===== src/rtl/bin2bcd_pkg.sv =====
// Shared definitions for the sequential double-dabble binary-to-BCD converter.
// Holds the state encoding, counter sizing helper and BCD adjust constant.
package bin2bcd_pkg;

  typedef logic [1:0] state_t;

  localparam state_t StIdle  = 2'd0;
  localparam state_t StShift = 2'd1;
  localparam state_t StDone  = 2'd2;

  localparam logic [3:0] BcdAdjust = 4'd3;

  // Bits needed to represent values 0 .. value-1.
  function automatic int unsigned clog2(input int unsigned value);
    int unsigned result;
    result = 0;
    while ((64'd1 << result) < 64'(value)) begin
      result++;
    end
    return result;
  endfunction

endpackage


===== src/rtl/bin2bcd_if.sv =====
// Handshake and data bundle between a requester and the binary-to-BCD converter.
interface bin2bcd_if #(
  parameter int unsigned WIDTH  = 8,
  parameter int unsigned DIGITS = 3
) ();

  logic                  start;
  logic [WIDTH-1:0]      bin;
  logic                  busy;
  logic                  done;
  logic [4*DIGITS-1:0]   bcd;
  logic                  overflow;

  modport master (
    output start, bin,
    input  busy, done, bcd, overflow
  );

  modport slave (
    input  start, bin,
    output busy, done, bcd, overflow
  );

endinterface


===== src/rtl/bcd_digit_adj.sv =====
// Double-dabble digit correction: adds 3 (mod 16) to a BCD digit of 5 or more.
module bcd_digit_adj
  import bin2bcd_pkg::*;
(
  input  logic [3:0] digit_i,
  output logic [3:0] digit_o
);

  always_comb begin
    digit_o = digit_i;
    if (digit_i >= 4'd5) begin
      digit_o = digit_i + BcdAdjust;
    end
  end

endmodule


===== src/rtl/bin2bcd_seq.sv =====
// Sequential WIDTH-cycle shift-and-add-3 binary-to-BCD converter with start/done
// handshake; results beyond DIGITS digits are truncated and flagged as overflow.
module bin2bcd_seq
  import bin2bcd_pkg::*;
#(
  parameter int unsigned WIDTH  = 8,
  parameter int unsigned DIGITS = 3
) (
  input  logic        clk,
  input  logic        resetn,
  bin2bcd_if.slave    bus
);

  localparam int unsigned BcdW = 4 * DIGITS;
  localparam int unsigned CntW = clog2(WIDTH + 1);
  localparam logic [CntW-1:0] LastIter = CntW'(WIDTH - 1);

  state_t            state_q, state_d;
  logic [CntW-1:0]   cnt_q, cnt_d;
  logic [WIDTH-1:0]  shift_q, shift_d;
  logic [BcdW-1:0]   scratch_q, scratch_d;
  logic              ovf_scr_q, ovf_scr_d;
  logic [BcdW-1:0]   bcd_q, bcd_d;
  logic              ovf_q, ovf_d;
  logic [BcdW-1:0]   adj_digits;

  for (genvar g = 0; g < DIGITS; g++) begin : g_adj
    bcd_digit_adj u_adj (
      .digit_i (scratch_q[4*g +: 4]),
      .digit_o (adj_digits[4*g +: 4])
    );
  end

  always_comb begin
    state_d   = state_q;
    cnt_d     = cnt_q;
    shift_d   = shift_q;
    scratch_d = scratch_q;
    ovf_scr_d = ovf_scr_q;
    bcd_d     = bcd_q;
    ovf_d     = ovf_q;
    case (state_q)
      StIdle, StDone: begin
        if (bus.start) begin
          state_d   = StShift;
          shift_d   = bus.bin;
          scratch_d = '0;
          cnt_d     = '0;
          ovf_scr_d = 1'b0;
        end else begin
          state_d   = StIdle;
        end
      end
      StShift: begin
        // The bit leaving the top digit is lost from the result but marks overflow.
        scratch_d = {adj_digits[BcdW-2:0], shift_q[WIDTH-1]};
        shift_d   = {shift_q[WIDTH-2:0], 1'b0};
        ovf_scr_d = ovf_scr_q | adj_digits[BcdW-1];
        cnt_d     = cnt_q + 1'b1;
        if (cnt_q == LastIter) begin
          state_d = StDone;
          bcd_d   = scratch_d;
          ovf_d   = ovf_scr_d;
        end
      end
      default: state_d = StIdle;
    endcase
  end

  always_ff @(posedge clk or negedge resetn) begin
    if (!resetn) begin
      state_q   <= StIdle;
      cnt_q     <= '0;
      shift_q   <= '0;
      scratch_q <= '0;
      ovf_scr_q <= 1'b0;
      bcd_q     <= '0;
      ovf_q     <= 1'b0;
    end else begin
      state_q   <= state_d;
      cnt_q     <= cnt_d;
      shift_q   <= shift_d;
      scratch_q <= scratch_d;
      ovf_scr_q <= ovf_scr_d;
      bcd_q     <= bcd_d;
      ovf_q     <= ovf_d;
    end
  end

  assign bus.busy     = (state_q == StShift);
  assign bus.done     = (state_q == StDone);
  assign bus.bcd      = bcd_q;
  assign bus.overflow = ovf_q;

endmodule


===== src/flat_wrapper.sv =====
// flat-port wrapper written by rule: the top's interface ports become plain ports
module bin2bcd_seq_flat import bin2bcd_pkg::*;
#(
  parameter int unsigned WIDTH  = 8,
  parameter int unsigned DIGITS = 3
)
  (clk, resetn, bus_start, bus_bin, bus_busy, bus_done, bus_bcd, bus_overflow);
  bin2bcd_if #(.WIDTH(WIDTH), .DIGITS(DIGITS)) bus_i ();
  input  logic clk;
  input  logic resetn;
  input wire logic [$bits(bus_i.start)-1:0] bus_start;
  input wire logic [$bits(bus_i.bin)-1:0] bus_bin;
  output wire logic [$bits(bus_i.busy)-1:0] bus_busy;
  output wire logic [$bits(bus_i.done)-1:0] bus_done;
  output wire logic [$bits(bus_i.bcd)-1:0] bus_bcd;
  output wire logic [$bits(bus_i.overflow)-1:0] bus_overflow;
  assign bus_i.start = bus_start;
  assign bus_i.bin = bus_bin;
  assign bus_busy = bus_i.busy;
  assign bus_done = bus_i.done;
  assign bus_bcd = bus_i.bcd;
  assign bus_overflow = bus_i.overflow;
  bin2bcd_seq #(.WIDTH(WIDTH), .DIGITS(DIGITS)) u_core (.clk(clk), .resetn(resetn), .bus(bus_i));
endmodule

===== config.mk =====
export PLATFORM = asap7
export DESIGN_NAME = bin2bcd_seq_flat
export DESIGN_NICKNAME = d
export VERILOG_FILES = /design/src/rtl/bin2bcd_pkg.sv /design/src/rtl/bin2bcd_if.sv /design/src/rtl/bcd_digit_adj.sv /design/src/rtl/bin2bcd_seq.sv /design/src/flat_wrapper.sv
export SDC_FILE = /design/constraint.sdc
export NUM_CORES = 1
export LEC_CHECK = 0
export BUFFER_PORTS_ARGS = -buffer_cell BUFx2_ASAP7_75t_R
export CAP_MARGIN = 5
export CORE_ASPECT_RATIO = 1.1
export CORE_MARGIN = 1
export CORE_UTILIZATION = 58
export CORNER = WC
export DETAILED_ROUTE_END_ITERATION = 8
export GPL_TIMING_DRIVEN = 1
export PLACE_DENSITY_LB_ADDON = 0.25
export SYNTH_ARGS = -nofsm -noshare
export SYNTH_HDL_FRONTEND = slang
export SYNTH_HIERARCHICAL = 1
export SYNTH_MINIMUM_KEEP_SIZE = 0
export SYNTH_SLANG_ARGS = --single-unit

===== constraint.sdc =====
# times in ps, capacitances in fF
create_clock -name clk -period 440 [get_ports clk]
set_input_delay 66 -clock clk [delete_from_list [all_inputs] [get_ports clk]]
set_output_delay 66 -clock clk [all_outputs]
set_load 2 [all_outputs]

* Yosys cells after proc, flatten, opt, wreduce, memory -nomap -nowiden
Index checks and enable logic that the tools add are counted.
Widths: inputs -> output; s select.
** Cells by class
- Magnitude comparators :: 3
- Bitwise operators :: 1
- Reduce and logical (&&, ||, !) cells :: 5
- Mux-type cells :: 14
- Equal/unequal tests :: 5
- Add/sub/neg operators :: 4
** Operators with widths (count)
- $pmux 12 s2 :: 1
- $mux 4 :: 4
- $pmux 8 s2 :: 1
- $add 4x2->4 const B :: 3
- $ge 4x3->1 const B :: 3
- $mux 12 :: 1
- $mux 8 :: 1
- $pmux 4 s2 :: 1
- $add 4x1->4 const B :: 1
- $eq 4x3->1 const B :: 1
- $pmux 2 s2 :: 1
- $reduce_and 2->1 :: 2
- $eq 2x1->1 const B :: 1
- $eq 2x2->1 const B :: 1
- $logic_not 2->1 :: 1
- $mux 1 :: 2
- $mux 2 :: 1
- $ne 2x1->1 const B :: 1
- $ne 2x2->1 const B :: 1
- $pmux 1 s2 :: 1
- $reduce_bool 2->1 :: 1
- $reduce_or 2->1 :: 1
- $or 1x1->1 :: 1
** Word-level totals
- Output and inout bits :: 15
- Logic and storage cells :: 39
- Bits in registers :: 40

* Logic depth before layout (Yosys ltp)
Gate-level depths: netlist (run 1).
- Depth in word-level cells :: 4
- Gate-level depth with buffers :: 6
- Gate-level depth less buffers :: 6

* Modules after synthesis
The synthesis (run 1) kept the hierarchy.
** Modules (own cells, without submodules)
- bin2bcd_seq :: cells each 176, times used 1, area each 25.777 sq um
- bcd_digit_adj :: cells each 13, times used 3, area each 1.283 sq um

* Worst setup path after synthesis (run 1)
Ideal clock, no wire load.
- Path kind :: register to register
- From :: reg u_core.cnt_q[0]
- To :: reg u_core.bcd_q[0] (netlist: u_core/bus.bcd[0])
- Period minus slack after synthesis :: 376.6 ps
- Arrival time :: 342.5 ps
- Data required time :: 405.9 ps
- Path slack :: 63.4 ps
- Cell stages (with the launch flop) :: 6
- Buffers on the path :: 1
- Cell sequence :: DFFASRHQNx1 > OR2x2 > OR5x1 > INVx2 > BUFx6f > OA21x2
** Between the ends
- Longest elaborated chain between the ends :: 2
** RTL lines
- start: declaration :: RTL line bin2bcd_seq.sv:19 : logic [CntW-1:0] cnt_q, cnt_d;
- start signal: assignment :: RTL line bin2bcd_seq.sv:81 : cnt_q <= cnt_d;
- $eq 4x3->1 :: RTL line bin2bcd_seq.sv:60 : if (cnt_q == LastIter) begin
- $reduce_and 2->1 (no source line)
- end signal: assignment :: RTL line bin2bcd_seq.sv:77 : bcd_q <= '0;
- end signal: assignment :: RTL line bin2bcd_seq.sv:85 : bcd_q <= bcd_d;
- end: declaration :: RTL line bin2bcd_seq.sv:23 : logic [BcdW-1:0] bcd_q, bcd_d;
Every way passes these cells.
A chain may end at the register's enable or synchronous reset.

* Final worst setup path (run 1)
- From :: reg u_core.state_q[1]
- To :: out bus_busy
** Between the ends
- Longest elaborated chain between the ends :: 1
** RTL lines
- start: declaration :: RTL line bin2bcd_seq.sv:18 : state_t state_q, state_d;
- start signal: assignment :: RTL line bin2bcd_seq.sv:72 : state_q <= StIdle;
- start signal: assignment :: RTL line bin2bcd_seq.sv:80 : state_q <= state_d;
- $eq 2x1->1 :: RTL line bin2bcd_seq.sv:90 : assign bus.busy = (state_q == StShift);
- end: declaration :: RTL line flat_wrapper.sv:13 : output wire logic [$bits(bus_i.busy)-1:0] bus_busy;
Every way passes these cells.

==> out/metrics.cfg, run 1 <==
[clock_network]
clockBufferDepth=2
htree_num_levels=2
root_buffer=BUFx2
cts_tree=done
cts_sinks=40
cts_buffers=5
hold_buffers=0
clk_latency_ps=83
path_clk_slew_ps=59

[floorplanning]
io_pins=26
rows=27
core_um2=49.2
initial_core_util=0.602
fp.dieW_um=8.81
die_area_um2=83.7
die_y_um=9.50

[final_layout]
drive_above_1_share=0.289
layout_common_cells=INVx1 (42), DFFASRHQNx1 (40), TIEHIx1 (40)
layout_commonest_cell=INVx1
nets=280
nFillCells=251
n_antenna_cell=0
syn2layout_area_growth_pct=15.5

[routing]
wire_per_inst_um=1.49
top_layer=M5
ant_nets=0
drt_wl_total_um=484
drtIter0Drc=77
wirelength_m2_um=156
routed-wl-m3_um=262
wl_m4_um=44
viasPerCell=6.17
drt_first_pass_iters=4
vias=1998
route.detailed.drc=0

[worst_setup_path]
startpoint_type=flip-flop
critPathArrivalTime_ps=356
critPathMaxFanout=21
path_cells=BUFx3 > NAND2x2 > INVx1 > BUFx2
end_kind=output pin
cp_top_family=buffers and inverters
worstSetupPathType=flip-flop to output pin
cp.buffers_inverters=3
crit_slowest_cell=DFFASRHQNx1
critPathRequiredTime_ps=374
slowest_delay_ps=106

[sta]
relSlewSlack=0.176
clock_skew_ps=9.41
finalSetupViolCount=0
finalHoldViolCount=0
fin_crit_sh=0.960
min_period_ps=422
fmax_mhz=2370
totalNegativeSetupSlack_ps=0
finalMaxSlewViolations=0
grt_setup_unrepaired=false
tightest_slew_ps=264

[pwr]
leakage_nw=291
ir_worst_vdd_mv=2.70
power.total_mw=0.409
powerDensity_nw_per_um2=11900

[status]
outcome=complete, no violations

[global_route]
grt_max_degree=41
grtUsageTotal=0.0747
first_global_vias=1899
grt-ovfl-total=0
grt_pass1_wl_um=805

[synthesis]
synthCells=215
async_reset_ff_frac=1.00
syn-mean-instance-area_um2=0.138
ys_seq_area_frac=0.512
yosysWarnings=36
synth_area_um2=29.6
ys_types=22
ys_seq_elements=40
synth_top_flop_cell=DFFASRHQNx1

[placed_design]
gp_congestion=0.497
portBuffers=25
hpwl_um=337

[job]
maxCapViolations=0

[worst_hold_path]
hold_class=input pin to flip-flop

## path summary, 6_finish.rpt
path / depth (start not counted) / slack, ps / to / start
max in group asynchronous: 1 / 350 / u_core/scratch_q[7] / resetn
min in group asynchronous: 1 / 28 / u_core/scratch_q[9] / resetn
worst min register to register: 2 / 100 / u_core/shift_q[0] / u_core/shift_q[0]
worst min-delay path: 2 / 11 / u_core/shift_q[0] / bus_bin[0]
worst max register to register: 5 / 42 / u_core/bus.bcd[3] / u_core/cnt_q[0]
worst max-delay path: 4 / 18 / bus_busy / u_core/state_q[1]
## where the power goes
part | switching (mW) | internal (mW)
Clock | 0.0281 | 0.0183
Sequential | 0.0131 | 0.131
Combinational | 0.114 | 0.104
## sequential cells by signal (all words and copies together) (netlist names)
name / flops
u_core/bus.bcd: 12
u_core/scratch_q: 12
u_core/bus.overflow: 1
u_core/ovf_scr_q: 1
u_core/cnt_q: 4
u_core/shift_q: 8
u_core/state_q: 2
## repair_timing
action	CTS	global route
hold endpoints to repair	0	0
gates resized for setup	1	1
setup buffers	1	0
pin swaps	0	0
endpoints found under the setup margin	1	1
## metrics by stage
step | cells | area (µm²) | setup WS (ps) | hold WS (ps) | utilization
2_1_floorplan | 254 | 31.3 | 63.4 | 37.8 | -
3_3_place_gp | 315 | 33.3 | 58.9 | 100 | 0.677
3_5_place_dp | 315 | 33.3 | 52.5 | 101 | 0.677
4_1_cts | 324 | 34.1 | 2.56 | 9.24 | 0.694
5_1_grt | 324 | 34.2 | 5.91 | 7.22 | 0.695
6_report | 324 | 34.2 | 17.6 | 10.6 | 0.695
## Yosys cell counts (2+ instances only)
library cell / n / area [µm²]
AND2x2: 16 / 1.40
AND3x1: 2 / 0.175
AO21x1: 25 / 2.19
AO21x2: 3 / 0.306
AO32x1: 20 / 2.33
AOI21x1: 3 / 0.350
BUFx2: 19 / 1.39
DFFASRHQNx1: 40 / 15.2
INVx1: 42 / 1.84
INVx2: 4 / 0.233
NAND2x1: 2 / 0.175
NOR2x1: 9 / 0.787
OA211x2: 6 / 0.700
OA21x2: 6 / 0.612
OAI21x1: 5 / 0.583
OR2x2: 2 / 0.175
OR3x1: 4 / 0.350
XOR2x2: 3 / 0.481
## kinds of logic after synthesis
group	count (synthesis)	synth area share
compound gates	68	0.239
xor+xnor	3	0.0162
buf+inv	67	0.125
flops	40	0.512
other cells	1	0.00148
simple gates	36	0.107
## layout make-up
type	count	area, µm²	share of cell area
sequential	40	15.2	0.443
multi-input combinational	107	10.8	0.315
timing repair buffer	29	2.13	0.0622
inverter	46	2.07	0.0605
tie	40	1.75	0.0512
tap	54	1.57	0.0460
clock buffer	6	0.569	0.0166
clock inverter	2	0.160	0.00469
## per-layer routing
layer	vias up	global-route usage
M7	-	0
M4	21	0.0251
M2	1104	0.148
M5	0	0.0313
M6	0	0
M3	106	0.159
M1	767	-
Note: power is estimated with default switching activity, not from simulation.
==> inputs of run 2 (changes only) <==
--- a/config.mk
+++ b/config.mk
@@ -13,7 +13,8 @@
 export CORNER = WC
 export DETAILED_ROUTE_END_ITERATION = 8
 export GPL_TIMING_DRIVEN = 1
-export PLACE_DENSITY_LB_ADDON = 0.25
+export PLACE_DENSITY = 0.84
+export RECOVER_POWER = 25
 export SYNTH_ARGS = -nofsm -noshare
 export SYNTH_HDL_FRONTEND = slang
 export SYNTH_HIERARCHICAL = 1
==> out/metrics.cfg, run 2 (synthesis results as in run 1) <==
[global_route]
first_global_vias=1814  ; -4.5%
grt_pass1_wl_um=763  ; -5.2%
grt_max_degree=41  ; unchanged
grt-ovfl-total=0  ; unchanged
grtUsageTotal=0.0719  ; -0.00277

[sta]
finalSetupViolCount=0  ; unchanged
grt_setup_unrepaired=false
fin_crit_sh=0.911  ; -0.0489
timing.hold.ws_ps=16.1  ; +5.46 ps
min_period_ps=401  ; -21.5 ps
tightest_slew_ps=262  ; -1.45 ps
fmax_mhz=2490  ; +5.4%
totalNegativeSetupSlack_ps=0  ; unchanged
layout_setup_ws_ps=39.1  ; +21.5 ps
clock_skew_ps=7.31  ; -2.10 ps
relSlewSlack=0.180  ; +0.00453
finalHoldViolCount=0  ; unchanged
finalMaxSlewViolations=0  ; unchanged

[routing]
routed-wl-m3_um=238  ; -9.2%
wirelength_m2_um=150  ; -3.8%
wl_m4_um=52  ; +18%
wire_per_inst_um=1.43  ; -4.3%
route.detailed.drc=0  ; unchanged
drt_first_pass_iters=4  ; unchanged
drt_wl_total_um=463  ; -4.3%
viasPerCell=6.10  ; -1.0%
drtIter0Drc=42  ; -45%
ant_nets=0  ; unchanged
vias=1978  ; -1.0%

[clock_network]
hold_buffers=0  ; unchanged
cts_sinks=40  ; unchanged
cts_tree=done
clk_latency_ps=79  ; -3 ps
root_buffer=BUFx2
htree_num_levels=2  ; unchanged
cts_buffers=5  ; unchanged
path_clk_slew_ps=53  ; -6 ps
clockBufferDepth=2  ; unchanged

[pwr]
leakage_nw=291  ; -0.12%
intPower_mw=0.256  ; +1.1%
ir_worst_vdd_mv=2.50  ; -7.4%
power_frac_clock=0.118  ; +0.004
swShare=0.373  ; -0.00648
p_seq_frac=0.354  ; about the same
p_sw_mw=0.152  ; -1.6%
powerDensity_nw_per_um2=12000  ; about the same
comb_power_share=0.528  ; -0.004
power.total_mw=0.409  ; about the same

[final_layout]
layout_commonest_cell=INVx1
n_antenna_cell=0  ; unchanged
multi_input_area_um2=10.7  ; -0.54%
syn2layout_area_growth_pct=15.5  ; unchanged
regArea_um2=15.2  ; unchanged
drive_above_1_share=0.289  ; unchanged
nets=280  ; unchanged
final_util=0.695  ; unchanged
nFillCells=268  ; +6.8%
layout_common_cells=INVx1 (41), DFFASRHQNx1 (40), TIEHIx1 (40)

[floorplanning]
die_y_um=9.50  ; unchanged
rows=27  ; unchanged
core_um2=49.2  ; unchanged
initial_core_util=0.602  ; unchanged
io_pins=26  ; unchanged
die_area_um2=83.7  ; unchanged
fp.dieW_um=8.81  ; unchanged

[worst_setup_path]
slowest_delay_ps=104  ; -2 ps
critPathRequiredTime_ps=374  ; about the same
critPathMaxFanout=7  ; -67%
worstSetupPathType=flip-flop to output pin
path_cells=INVx2 > NAND2x1 > INVx1 > BUFx2
crit_slowest_cell=DFFASRHQNx1
critPathArrivalTime_ps=335  ; -22 ps
end_kind=output pin
startpoint_type=flip-flop

[placed_design]
dpl_worst_slack_ps=50.3  ; -2.14 ps
hpwl_um=334  ; -1.0%
gp_congestion=0.496  ; -0.22%
portBuffers=25  ; unchanged

[status]
outcome=complete, no violations

[job]
maxCapViolations=0  ; unchanged

[worst_hold_path]
hold_class=input pin to flip-flop

run 2: cell types whose count changed in the layout (fill, tap and decap cells not counted), sizes merged:
| cell | before | now |
|---|---|---|
| BUF | 35 | 36 |
| INV | 48 | 47 |
run 2: layout make-up:
class / instances / area share
tie cells: 40 / 0.0512
well taps: 54 / 0.0460
repair buffers: 29 / 0.0618
clock inverters: 1 / 0.00213
clock buffers: 7 / 0.0209
flip-flops and latches: 40 / 0.443
multi-input cells: 107 / 0.314
inverters: 46 / 0.0610
run 2: what timing repair did:
action / in CTS / in global routing
gates cloned: 0 / 0
endpoints found under the setup margin: 1 / 1
setup buffers: 1 / 0
resized for setup: 0 / 1
run 2: per-stage QoR:
step,std cells,instance area (µm²)
2_1_floorplan,254,31.3
3_3_place_gp,315,33.3
3_5_place_dp,315,33.3
4_1_cts,324,34.2
5_1_grt,324,34.2
6_report,324,34.2
run 2: worst max-delay path: cells and delay by family, from the launching register on:
kind	cells	cell delay [ps]
buffers and inverters	3	107
DFF	1	104
and+or+nand+nor	1	45
run 2: metal layers:
layer | GRT usage | vias up | share of wire
M6 | 0 | 0 | 0
M7 | 0 | - | 0
M4 | 0.0286 | 22 | 0.11
M5 | 0.0307 | 0 | 0.048
M2 | 0.142 | 1063 | 0.32
M1 | - | 767 | -
M3 | 0.150 | 126 | 0.51
run 2: power groups by stage:
stage	Clock, mW	Combinational (mW)	Sequential, mW
after floorplan	0	0.202	0.147
after global placement	0	0.209	0.148
after detailed placement	0	0.212	0.149
after CTS	0.0490	0.216	0.145
after global routing	0.0517	0.227	0.147
final	0.0484	0.216	0.145
run 2: final timing paths:
check	startpoint	end	slack, ps	cells after the start
setup / recovery	u_core/state_q[0]	bus_busy	39	4
hold / removal	bus_bin[0]	u_core/shift_q[0]	16	2
setup reg to reg	u_core/cnt_q[0]	u_core/bus.overflow	45	5
hold reg to reg	u_core/shift_q[0]	u_core/shift_q[0]	100	2
max in group asynchronous	resetn	u_core/shift_q[2]	349	1
min in group asynchronous	resetn	u_core/scratch_q[9]	31	1
